File: src/rtl/regfile_write_arbiter.sv
// Single owner of the register-file write port: zero-fills every register after reset,
// then round-robin arbitrates NREQ writeback requesters onto the one registered write port.
module regfile_write_arbiter #(
  parameter int W     = 32,
  parameter int NREQ  = 2,
  parameter int NREGS = 32,
  parameter int AW    = 5,
  parameter int IDW   = (NREQ > 1) ? $clog2(NREQ) : 1
) (
  input  logic               CLK,
  input  logic               reset,
  input  logic [NREQ-1:0]    req_valid,
  input  logic [NREQ*AW-1:0] req_addr,
  input  logic [NREQ*W-1:0]  req_data,
  output logic [NREQ-1:0]    req_ready,
  output logic               wr_en,
  output logic [AW-1:0]      wr_addr,
  output logic [W-1:0]       wr_data,
  output logic [IDW-1:0]     grant_id,
  output logic               init_done
);

  typedef enum logic {INIT, RUN} state_t;

  state_t         state, state_nxt;
  logic [AW-1:0]  sweep_cnt;
  logic [IDW-1:0] rr_ptr;

  logic           grant_vld_p0;
  logic [IDW-1:0] grant_idx_p0;
  logic [IDW-1:0] scan_idx_p0;
  logic [AW-1:0]  sel_addr_p0;
  logic [W-1:0]   sel_data_p0;
  logic           sweep_last;

  function automatic logic [IDW-1:0] next_ptr(input logic [IDW-1:0] g);
    if (int'(g) == NREQ - 1) return '0;
    else                     return g + IDW'(1);
  endfunction

  assign sweep_last = (sweep_cnt == AW'(NREGS - 1));

  always_comb begin
    state_nxt = state;
    if (state == INIT && sweep_last) state_nxt = RUN;
  end

  // Stage p0: combinational round-robin grant, scanning upward from rr_ptr
  always_comb begin
    req_ready    = '0;
    grant_vld_p0 = 1'b0;
    grant_idx_p0 = '0;
    scan_idx_p0  = '0;
    if (state == RUN) begin
      for (int k = 0; k < NREQ; k++) begin
        scan_idx_p0 = IDW'((int'(rr_ptr) + k) % NREQ);
        if (!grant_vld_p0 && req_valid[scan_idx_p0]) begin
          grant_vld_p0           = 1'b1;
          grant_idx_p0           = scan_idx_p0;
          req_ready[scan_idx_p0] = 1'b1;
        end
      end
    end
  end

  always_comb begin
    sel_addr_p0 = req_addr[int'(grant_idx_p0)*AW +: AW];
    sel_data_p0 = req_data[int'(grant_idx_p0)*W +: W];
  end

  // Stage p1: registered write port
  always_ff @(posedge CLK) begin
    if (!reset) begin
      state     <= INIT;
      sweep_cnt <= '0;
      rr_ptr    <= '0;
      wr_en     <= 1'b0;
      wr_addr   <= '0;
      wr_data   <= '0;
      grant_id  <= '0;
      init_done <= 1'b0;
    end else begin
      state <= state_nxt;
      case (state)
        INIT: begin
          wr_en     <= 1'b1;
          wr_addr   <= sweep_cnt;
          wr_data   <= '0;
          sweep_cnt <= sweep_cnt + AW'(1);
          if (sweep_last) init_done <= 1'b1;
        end
        RUN: begin
          if (grant_vld_p0) begin
            // Register 0 is hardwired zero: the handshake completes but nothing is written.
            wr_en    <= (sel_addr_p0 != '0);
            wr_addr  <= sel_addr_p0;
            wr_data  <= sel_data_p0;
            grant_id <= grant_idx_p0;
            rr_ptr   <= next_ptr(grant_idx_p0);
          end else begin
            wr_en <= 1'b0;
          end
        end
        default: wr_en <= 1'b0;
      endcase
    end
  end

endmodule

File: config.mk
export PLATFORM = ihp-sg13g2
export DESIGN_NAME = regfile_write_arbiter
export DESIGN_NICKNAME = d
export VERILOG_FILES = /design/src/rtl/regfile_write_arbiter.sv
export SDC_FILE = /design/constraint.sdc
export NUM_CORES = 1
export LEC_CHECK = 0
export BUFFER_PORTS_ARGS = -buffer_cell sg13g2_buf_2
export CAP_MARGIN = 20
export CORE_ASPECT_RATIO = 1.75
export CORE_UTILIZATION = 45
export CTS_CLUSTER_DIAMETER = 200
export DETAILED_ROUTE_END_ITERATION = 12
export GPL_ROUTABILITY_DRIVEN = 0
export HOLD_SLACK_MARGIN = 0.03
export PLACE_DENSITY_LB_ADDON = 0.08
export SETUP_SLACK_MARGIN = 0.15
export SYNTH_ARGS = -nofsm -noshare
export SYNTH_HDL_FRONTEND = slang
export SYNTH_SLANG_ARGS = --single-unit
File: constraint.sdc
create_clock -name CLK -period 0.8 [get_ports CLK]
set_input_delay 0 -clock CLK [delete_from_list [all_inputs] [get_ports CLK]]
set_output_delay 0 -clock CLK [all_outputs]
set_load 0.1 [all_outputs]
; ---- Word-level counts from Yosys, hierarchy flattened
; Index checks and enable logic that the tools add are counted.
[totals]
wordCells = 56
mem_bits_rw = 0
register_bits = 47
mem_bits_ro = 0
mem_count = 0
latchBits = 0
output_inout_bits = 42
input_bits = 78
[classes]
n_div = 0
mul = 1
n_eq_ne = 2
reduce_logical = 8
magnitude_cmp = 4
add_sub_neg = 3
bitwise = 2
n_shift = 2
n_mux = 26
[ops]
columns = cell, count
row1 = 32-bit case mux with 2 select lines, 1
row2 = 64-bit by 7-bit variable part select with 32-bit output, 1
row3 = 32-bit 2-to-1 mux, 1
row4 = 1-bit 2-to-1 mux, 15
row5 = 5-bit case mux with 2 select lines, 1
row6 = 10-bit by 5-bit variable part select with 5-bit output, 1
row7 = 2-bit 2-to-1 mux, 4
row8 = "5-bit by 1-bit adder with 5-bit output, second input constant", 1
row9 = "5-bit == test, second input constant", 1
row10 = 5-bit 2-to-1 mux, 1
row11 = 5-bit nonzero test, 1
row12 = 1-bit logical AND, 4
row13 = "1-bit by 2-bit < comparator with 1-bit output, second input constant", 2
row14 = "1-bit by 3-bit multiplier with 4-bit output, second input constant", 1
row15 = 2-bit AND reduction, 2
row16 = "1-bit adder, second input constant", 2
row17 = 1-bit demux with 1-bit select, 2
row18 = "1-bit >= comparator, second input constant", 2
row19 = "2-bit by 1-bit != test with 1-bit output, second input constant", 1
row20 = 2-bit bitwise OR, 1
row21 = 1-bit case mux with 2 select lines, 1
row22 = 1-bit zero test, 1
row23 = 1-bit NOT, 1

; ---- Logic depth before layout (Yosys ltp)
; Gate-level depths: netlist (run 1).
[depth]
word_depth = 13
ltp_mapped = 6
depth_no_buf = 4

; ---- Worst setup path after synthesis (run 1)
; OpenSTA, ideal clock, no wires.
[synth_path]
kind = register to output
startpoint = register, netlist name init_done
endpoint = output port req_ready[0]
path_buffers = 1
t_arrival_ns = 1.359
path_stages_with_launch = 4
required_ns = 0.800
path_slack_ns = -0.559
cell_sequence = dfrbpq_1 buf_8 inv_1 nor2_1
[synth_rtl]
columns = item, line_no
row1 = "end, declared", 15  ; output logic [NREQ-1:0] req_ready,

; ---- Worst setup path after layout (run 1)
[layout_path]
startpoint = register rr_ptr
endpoint = register wr_data[19]
[layout_via]
elab_chain_cells = 11
word_cells_on_any_way = 18
classes_between = add/sub: 1 / eq/ne: 1 / shift: 1 / mux: 13 / reduce/logical: 2
[layout_lines]
columns = item, line_no
row1 = "start, declared", 27  ; logic [IDW-1:0] rr_ptr;
row2 = "start signal, assigned", 99  ; rr_ptr <= next_ptr(grant_idx_p0);
row3 = 1-bit 2-to-1 mux (not written as such) (2 in a row), 57  ; if (!grant_vld_p0 && req_valid[scan_idx_p0]) begin
row4 = 1-bit 2-to-1 mux, 57
row5 = 1-bit 2-to-1 mux, 54  ; if (state == RUN) begin
row6 = 1-bit zero test, 57
row7 = 1-bit logical AND, 57
row8 = 1-bit 2-to-1 mux, 57
row9 = 1-bit 2-to-1 mux, 54
row10 = 64-bit by 7-bit variable part select with 32-bit output, 68  ; sel_data_p0 = req_data[int'(grant_idx_p0)*W +: W];
row11 = 32-bit 2-to-1 mux, 93  ; if (grant_vld_p0) begin
row12 = 32-bit case mux with 2 select lines, 84  ; case (state)
row13 = "end signal, assigned", 97  ; wr_data <= sel_data_p0;
row14 = "end, declared", 18  ; output logic [W-1:0] wr_data,
; Several ways; a longest one is shown, not always the timed one. The select of a mux whose other input is x is not followed.
; A chain may end at the register's enable or synchronous reset.

==> impl_metrics.yaml, run 1 <==
outcome:
  status: "finished with violations"
  violations: "negative setup slack"
drt:
  firstDrtPassIters: 4
  post-route-drc-count: 0
  ant_nets: 0
  routedWlPerCell_um: 29.6
  via_per_inst: 5.57
  drt-total-wl_um: 17400
  drt-initial-drc-count: 204
  vias: 3282
logic_synthesis:
  yosysWarnings: 1
  synth_cell_type_count: 29
  synth_ff_type: "dfrbpq_1"
  synth_common_cells: "nor2_1, dfrbpq_1, a21oi_1"
  synth_area_leaders: "dfrbpq_1, nor2_1, nor4_2"
  syn_inst: 289
  yosysMostFrequentCell: "nor2_1"
  syn-cell-area_um2: 4760
  yosysSeqAreaShare_pct: 47.3
  ys_seq_elements: 46
  synth_top_area_share_pct: 47.3
  post_synth.cell_area_avg_um2: 16.5
  synth_top_area_cell: "dfrbpq_1"
global_route:
  use_metal3_pct: 13.7
  grtUsagemetal2_pct: 32.0
  overflow: 0
  grt_pass1_vias: 3162
  grt_pass1_wl_um: 22800
  grt_start_max_net_pins: 9
  grt.metal4_usage_pct: 0.468
  antenna_found_initial: 0
  top_usage_layer: "Metal2"
  grt.total_usage_pct: 11.0
sta:
  timing.hold.ws_ns: 0.0737
  drv_fanout: 0
  max_freq_ghz: 1.05
  relSlewSlack_pct: 92.9
  setup_viol: 44
  slew_viol_final: 0
  rsz0062_at_grt: "true"
  fin_setup_tns_ns: -3.17
  hold_violations: 0
  layout_min_cycle_time_ns: 0.950
  skew_ns: 0.00810
  setup_ws_ns: -0.150
  worst_pin_slew_ns: 0.178
  fin_crit_sh_pct: 119
die:
  die_w_um: 113
  chipHeight_um: 171
  core_region_area_um2: 10200
  taps: 0
  top_level_ports: 120
  start_util_pct: 46.6
  die_area_um2: 19300
  rows: 35
layout:
  syn2layout_area_growth_pct: 91.1
  multi_input_area_um2: 2420
  fillerInstances: 289
  seq_area_um2: 2260
  finalNetCount: 663
  drive_above_1_share_pct: 46.0
  diodes: 0
critical_path:
  crit_buf_inv: 2
  cpLargestDelayFamily: "simple AND/OR/NAND/NOR gates"
  critPathKind: "reg -> reg"
  rrSetupSlack_ns: -0.15
  crit_path_top_delay_cell: "dfrbpq_2"
  crit_path_max_fanout: 6
  path_cells: "nand2b_1, nand2_2, buf_2, buf_1, nor2_1, nor4_2"
  endpoint_kind: "flop"
  required_ns: 0.89
  cpPeakStageDelay_ns: 0.20
  cp.arrival_ns: 1.04
  regToRegEndpoint: "wr_data[19]"
  r2r_cells: 6
  critPathLaunchType: "flop"
  r2r-start: "rr_ptr"
place:
  numPortBuffers: 119
  dp_hpwl_um: 9240
  pre_cts_ws_ns: -0.0690
worst_hold_path:
  holdPathEnd: "wr_data[1]"
  min_path_cells: 5
  hp-start: "req_data[33]"
  hold_path_class: "in -> reg"
clock_tree:
  cts_root_buf: "buf_4"
  cts.sinks: 46
  cts_buffer_depth: 2
  h-tree-depth: 3
  clkTransAtPathRegs_ns: 0.06
  cts_tree: "done"
  clkLatencyLatePin_ns: 0.24
  numCtsBuffers: 9
power_and_ir_drop:
  p_per_area_nw_per_um2: 545
  power_mw: 4.96
  leakagePower_nw: 190
  ir_worst_vdd_mv: 5.40
run:
  maxCapViolCount: 0
## registers in the layout, indices dropped and copies added, names as in the netlist
name and count:
wr_addr 5, sweep_cnt 5, wr_en 1, rr_ptr 1, grant_id 1, init_done 1
wr_data 32
## power by group
part	internal, mW	switching, mW
logic	0.412	0.334
registers	3.12	0.00920
clock network	0.479	0.596
total	4.02	0.939
## worst max-delay path by stage
stage | endpoint | startpoint | cells after the start
floorplan | wr_addr[2] | init_done | 6
global placement | wr_data[9] | rr_ptr | 5
detailed placement | wr_data[27] | rr_ptr | 5
CTS | req_ready[1] | rr_ptr | 4
global route | wr_data[19] | rr_ptr | 6
finish | wr_data[19] | rr_ptr | 6
## layer usage
layer	wire length [um]	vias to the layer above	part of all wire [%]
Metal1	-	1564	-
Metal2	9980	1548	57
Metal3	6190	167	36
Metal4	1210	3	7.0
Metal5	32	-	0.18
## layout make-up
type	count	area share (%)
Multi-Input combinational cell	218	26.6
Inverter	6	0.419
Sequential cell	46	24.9
Timing Repair Buffer	258	42.5
Clock inverter	2	0.120
Tie cell	46	3.67
Clock buffer	13	1.76
## worst reg2reg max path, stage delays in order, from the launching register on
cell and delay (ns):
dfrbpq_2 0.20, nand2b_1 0.11, nand2_2 0.10, buf_2 0.12, buf_1 0.09, nor2_1 0.05
nor4_2 0.13
## kinds of logic (layout without fill, tap and decap cells)
logic type      Yosys count  after routing  share of synthesized area, %
compound gates           46             46                          9.26
xor+xnor                  4              4                          1.22
buf+inv                  24            279                          6.75
flops                    46             46                          47.3
mux                       2              2                         0.762
other cells               1             46                         0.152
simple gates            166            166                          34.5
## stage by stage
step | cell area (um^2) | util [%] | instances
after floorplan | 5160 | - | 334
after global placement | 6380 | 62.4 | 476
after detailed placement | 6380 | 62.4 | 476
after CTS | 8410 | 82.3 | 576
after global routing | 9100 | 89.0 | 589
final | 9100 | 89.0 | 589
## what timing repair did
item                                    CTS  global route
pin swaps                                14            13
hold endpoints to repair                 37             0
resized for setup                       116            66
hold buffers                             64             0
cloned                                    0             0
setup buffers                            21            13
endpoints found under the setup margin   87            82
## placed cells by master (no fill, tap or decap)
master / count
buf_2: 91
dlygate4sd3_1: 64
buf_8: 59
nor2_1: 50
tiehi: 46
nor2_2: 43
dfrbpq_1: 40
buf_1: 34
nor4_2: 23
buf_4: 17
o21ai_1: 16
a21oi_2: 12
nor2b_1: 11
a21oi_1: 11
or2_1: 10
nand2_2: 8
inv_1: 7
dfrbpq_2: 6
buf_16: 6
nand2_1: 4
nand2b_1: 3
nand4_1: 3
a22oi_1: 3
xor2_1: 3
and2_2: 2
nor4_1: 2
nand3_1: 2
and2_1: 2
a21o_1: 2
a221oi_1: 2
mux2_1: 2
inv_4: 1
nand2b_2: 1
nor2b_2: 1
xnor2_1: 1
nor3_2: 1
Note: power is estimated with default switching activity, not from simulation.
==> run 2, diff against run 1 <==
REMOVE_ABC_BUFFERS = 1   (was not set)
==> run 2 against run 1 <==
  * Setup slack worse by 0.041 ns
  * Sequential share of layout area is 0.61 points lower
  * Fmax is 4.2% lower
  * First-iteration DRC count is 28% higher
  * Final area is 2.3% higher
  * Final cell count is 0.34% lower
  * Worst hold slack worse by 0.0081 ns
  * Power is 0.70% lower
  * Combinational power is 8.8% higher
  * The run still ends with negative setup slack unresolved
  * Critical endpoint is now wr_data[22]
  * Non-clock buffer count is 2 higher
==> impl_metrics.yaml, run 2 (synthesis gave the netlist of run 1 again) <==
clock_tree:
  cts_root_buf: "buf_4"
  cts_tree: "done"
  cts.sinks: 46
  clkLatencyLatePin_ns: 0.24
  clkTransAtPathRegs_ns: 0.05
  cts_buffer_depth: 2
  h-tree-depth: 3
  numCtsBuffers: 9
global_route:
  overflow: 0
  grt_start_max_net_pins: 9
  grt.total_usage_pct: 10.8
  grt_pass1_vias: 3048
  antenna_found_initial: 0
  grt_pass1_wl_um: 22200
critical_path:
  cpPeakStageDelay_ns: 0.20
  r2r-start: "rr_ptr"
  critPathLaunchType: "flop"
  crit_buf_inv: 3
  regToRegEndpoint: "wr_data[22]"
  path_cells: "nand2b_1, nand2_2, buf_2, buf_8, buf_16, nor2_2, nor4_2"
  required_ns: 0.88
  cp.arrival_ns: 1.07
  worst-path-stages: 7
  endpoint_kind: "flop"
  r2r_cells: 7
  critPathKind: "reg -> reg"
  crit_path_max_fanout: 5
  cpLargestDelayFamily: "simple AND/OR/NAND/NOR gates"
  crit_path_top_delay_cell: "dfrbpq_2"
  rrSetupSlack_ns: -0.19
layout:
  layout_common_cells: "buf_2, dlygate4sd3_1, nor2_1"
  largest_register: "wr_data"
  final_cells: 587
  layout_commonest_cell: "buf_2"
  finalNetCount: 665
  drive_above_1_share_pct: 46.0
  seq_area_um2: 2260
  final_util_pct: 91.0
  largest_registers: "wr_data (32), sweep_cnt (5), wr_addr (5)"
  fillerInstances: 256
  diodes: 0
  syn2layout_area_growth_pct: 95.4
  largest_register_ffs: 32
  multi_input_area_um2: 2400
sta:
  hold_violations: 0
  fin_crit_sh_pct: 124
  rsz0062_at_grt: "true"
  skew_ns: 0.00767
  drv_fanout: 0
  slew_viol_final: 0
  setup_ws_ns: -0.191
  worst_pin_slew_ns: 0.173
  max_freq_ghz: 1.01
  setup_viol: 46
  relSlewSlack_pct: 93.1
  layout_min_cycle_time_ns: 0.991
place:
  numPortBuffers: 119
  pre_cts_ws_ns: -0.0433
  placed_cells: 480
  dp_hpwl_um: 9340
power_and_ir_drop:
  p_int_mw: 4.01
  p_sw_share_pct: 18.5
  seq_power_share_pct: 63.7
  ir_worst_vdd_mv: 6.81
  netSwitchingPower_mw: 0.909
  power_mw: 4.92
  clkPwrFrac_pct: 19.8
  p_per_area_nw_per_um2: 529
  leakagePower_nw: 186
  pwr-share-comb_pct: 16.5
die:
  die_area_um2: 19300
  die_w_um: 113
  core_region_area_um2: 10200
  top_level_ports: 120
  start_util_pct: 46.6
  chipHeight_um: 171
  taps: 0
  rows: 35
drt:
  via_per_inst: 5.67
  firstDrtPassIters: 4
  vias: 3326
  metal2_length_um: 10500
  ant_nets: 0
  post-route-drc-count: 0
  routedWlPerCell_um: 29.9
  drt-initial-drc-count: 262
  dr_wl_metal3_um: 5890
  drt-total-wl_um: 17500
  metal4_length_um: 1120
outcome:
  status: "finished with violations"
  violations: "negative setup slack"
worst_hold_path:
  hold_path_class: "in -> reg"
  min_path_cells: 5
  hp-start: "reset"
  holdPathEnd: "wr_addr[1]"
run:
  maxCapViolCount: 0
run 2: changes by cell type in the layout (fill, tap and decap cells not counted), sizes merged:
| cell | delta |
|---|---|
| dlygate4sd3 | -2 |
run 2: per-stage QoR:
step	area (um^2)	TNS (ns)	hold WS, ns
5_1_grt	9300	-7.07	0.0740
3_3_place_gp	6480	-0.0945	0.191
6_report	9300	-4.62	0.0656
4_1_cts	8340	-2.10	0.0445
3_5_place_dp	6480	-0.397	0.195
2_1_floorplan	4800	-32.14	0.0871
run 2: cell type report:
type                            count  share of cell area [%]
Clock inverter                      2                   0.117
Timing Repair Buffer              260                    44.4
Multi-Input combinational cell    218                    25.8
Sequential cell                    46                    24.3
Clock buffer                        9                    1.40
Tie cell                           46                    3.59
Inverter                            6                   0.410
run 2: per-layer routing:
metal	vias up	GRT usage [%]	part of all wire (%)
Metal1	1566	-	-
Metal5	-	0	0
Metal4	0	0.246	6.4
Metal3	177	13.2	34
Metal2	1583	32.0	60
run 2: tightest hold or removal path: cells and delay by family:
| family | cells | cell delay [ns] |
|---|---|---|
| buf+inv | 2 | 0.14 |
| compound gates | 1 | 0.04 |
| simple gates | 2 | 0.09 |
run 2: how the worst max path moves through the flow:
stage               from      endpoint  slack, ns
6_report          rr_ptr   wr_data[22]      -0.19
5_1_grt           rr_ptr    wr_data[6]      -0.26
4_1_cts           rr_ptr  req_ready[1]       -0.1
3_5_place_dp      rr_ptr    wr_addr[4]      -0.04
3_3_place_gp      rr_ptr   wr_data[26]      -0.02
2_1_floorplan  init_done    wr_addr[2]      -0.87
run 2: power groups by stage:
| stage | sequential (mW) | combinational, mW | clock [mW] |
|---|---|---|---|
| floorplan | 3.22 | 0.149 | 0 |
| CTS | 3.13 | 0.680 | 0.977 |
| finish | 3.13 | 0.812 | 0.974 |
| detailed placement | 3.18 | 0.434 | 0 |
| global route | 3.13 | 0.858 | 1.05 |
| global placement | 3.18 | 0.432 | 0 |
run 2: what timing repair did:
| item | CTS | global route |
|---|---|---|
| hold buffers | 62 | 0 |
| pin swaps | 19 | 18 |
| cloned | 0 | 0 |
| setup buffers | 16 | 18 |
| gates resized for setup | 88 | 99 |
| setup endpoints to repair | 87 | 74 |
| endpoints found under the hold margin | 36 | 0 |
==> run 3, diff against run 2 <==
CORE_ASPECT_RATIO = not set   (was 1.75)
GPL_ROUTABILITY_DRIVEN = not set   (was 0)
==> run 3 against run 2 <==
  * Wire length rose by 18%
  * Setup slack got worse by 0.068 ns
  * The run still ends with negative setup slack unresolved
  * Largest power group unchanged
  * Fmax fell by 6.4%
  * First-iteration DRC count rose by 45%
  * Sequential cell count did not move
  * Combinational power rose by 9.4%
==> impl_metrics.yaml, run 3 (synthesis gave the netlist of run 1 again) <==
worst_hold_path:
  min_path_cells: 3
  holdPathEnd: "wr_addr[2]"
  hold_path_class: "in -> reg"
  hp-start: "req_addr[2]"
critical_path:
  r2r_cells: 7
  r2r-start: "rr_ptr"
  critPathLaunchType: "flop"
  rrSetupSlack_ns: -0.26
  crit_buf_inv: 3
  critPathKind: "reg -> reg"
  required_ns: 0.90
  cp.arrival_ns: 1.15
  path_cells: "nand2b_2, nand2_2, buf_8, buf_1, buf_8, o21ai_1, o21ai_1"
  cpPeakStageDelay_ns: 0.21
  crit_path_max_fanout: 4
  cpLargestDelayFamily: "buffers and inverters"
  regToRegEndpoint: "wr_addr[1]"
  endpoint_kind: "flop"
  crit_path_top_delay_cell: "dfrbpq_2"
place:
  pre_cts_ws_ns: -0.0700
  placed_cells: 487
  routabilityCongestion: 0.537
  dp_hpwl_um: 9400
  numPortBuffers: 119
  place_area_um2: 6520
run:
  maxCapViolCount: 0
layout:
  drive_above_1_share_pct: 45.7
  stdcell_area_um2: 9070
  final_cells: 587
  largest_register_ffs: 32
  syn2layout_area_growth_pct: 90.6
  final_util_pct: 90.3
  largest_registers: "wr_data (32), sweep_cnt (5), wr_addr (5)"
  largest_register: "wr_data"
  layout_commonest_cell: "buf_2"
  layout_common_cells: "buf_2, dlygate4sd3_1, nor2_1"
  diodes: 0
  fillerInstances: 246
  finalNetCount: 665
  multi_input_area_um2: 2400
  seq_area_um2: 2260
clock_tree:
  cts_buffer_depth: 2
  cts.sinks: 46
  cts_root_buf: "buf_4"
  clkLatencyLatePin_ns: 0.23
  clkTransAtPathRegs_ns: 0.05
  h-tree-depth: 3
  numCtsBuffers: 9
  cts_tree: "done"
drt:
  post-route-drc-count: 0
  ant_nets: 0
  vias: 3686
  routedWlPerCell_um: 35.3
  via_per_inst: 6.28
  drt-initial-drc-count: 381
  firstDrtPassIters: 4
  drt-total-wl_um: 20700
outcome:
  violations: "negative setup slack"
  status: "finished with violations"
power_and_ir_drop:
  p_per_area_nw_per_um2: 555
  leakagePower_nw: 184
  power_mw: 5.04
  ir_worst_vdd_mv: 8.78
sta:
  fin_crit_sh_pct: 132
  worst_pin_slew_ns: 0.266
  hold_violations: 0
  slew_viol_final: 0
  setup_ws_ns: -0.259
  relSlewSlack_pct: 89.4
  layout_min_cycle_time_ns: 1.06
  setup_viol: 43
  rsz0062_at_grt: "true"
  max_freq_ghz: 0.944
  timing.hold.ws_ns: 0.0600
  drv_fanout: 0
  fin_setup_tns_ns: -5.44
  skew_ns: 0.00975
die:
  start_util_pct: 47.4
  chipHeight_um: 138
  taps: 0
  top_level_ports: 120
  die_area_um2: 19000
  rows: 26
  die_w_um: 138
  core_region_area_um2: 10000
global_route:
  grt.total_usage_pct: 10.9
  grt_pass1_wl_um: 23300
  antenna_found_initial: 0
  overflow: 0
  grt_pass1_vias: 3229
  grt_start_max_net_pins: 9
[run 3: cell types whose count changed in the layout (fill, tap and decap cells not counted), moves of 2 or more]
cell	change
buf_4	+13
buf_16	-4
nand2_1	+2
buf_8	-11
nor2_1	-5
buf_1	+2
nand2_2	-2
nor2_2	+5
[run 3: worst max-delay path by stage]
stage | from | to | slack [ns] | depth (start not counted)
floorplan | init_done | wr_addr[2] | -0.87 | 4
global placement | init_done | wr_data[25] | -0.04 | 4
detailed placement | init_done | wr_data[21] | -0.07 | 4
CTS | rr_ptr | req_ready[1] | -0.11 | 5
global route | rr_ptr | wr_addr[1] | -0.31 | 7
finish | rr_ptr | wr_addr[1] | -0.26 | 7
[run 3: metal layers]
metal / track usage, % / up-vias / wire length, um
Metal5: 0 / - / 41
Metal4: 0 / 6 / 2780
Metal3: 14.2 / 334 / 7490
Metal2: 31.7 / 1784 / 10400
Metal1: - / 1562 / -
[run 3: cell type report]
class	instances	share of cell area (%)
clock buffer	9	1.44
tie	46	3.68
timing repair buffer	260	43.0
multi-input combinational	218	26.5
clock inverter	2	0.120
sequential	46	24.9
inverter	6	0.420
[run 3: repair_timing]
item / CTS / global route
hold buffers: 63 / 0
endpoints found under the hold margin: 37 / 0
resized for setup: 110 / 62
endpoints found under the setup margin: 78 / 74
pin swaps: 16 / 16
setup buffers: 15 / 11
[run 3: power breakdown]
part / internal, mW / switching [mW]
Clock: 0.424 / 0.595
Sequential: 3.12 / 0.00968
Combinational: 0.496 / 0.392
Total: 4.04 / 0.997
[run 3: worst min-delay path: stages]
cell and delay (ns):
buf_2 0.08, o21ai_1 0.10, o21ai_1 0.07
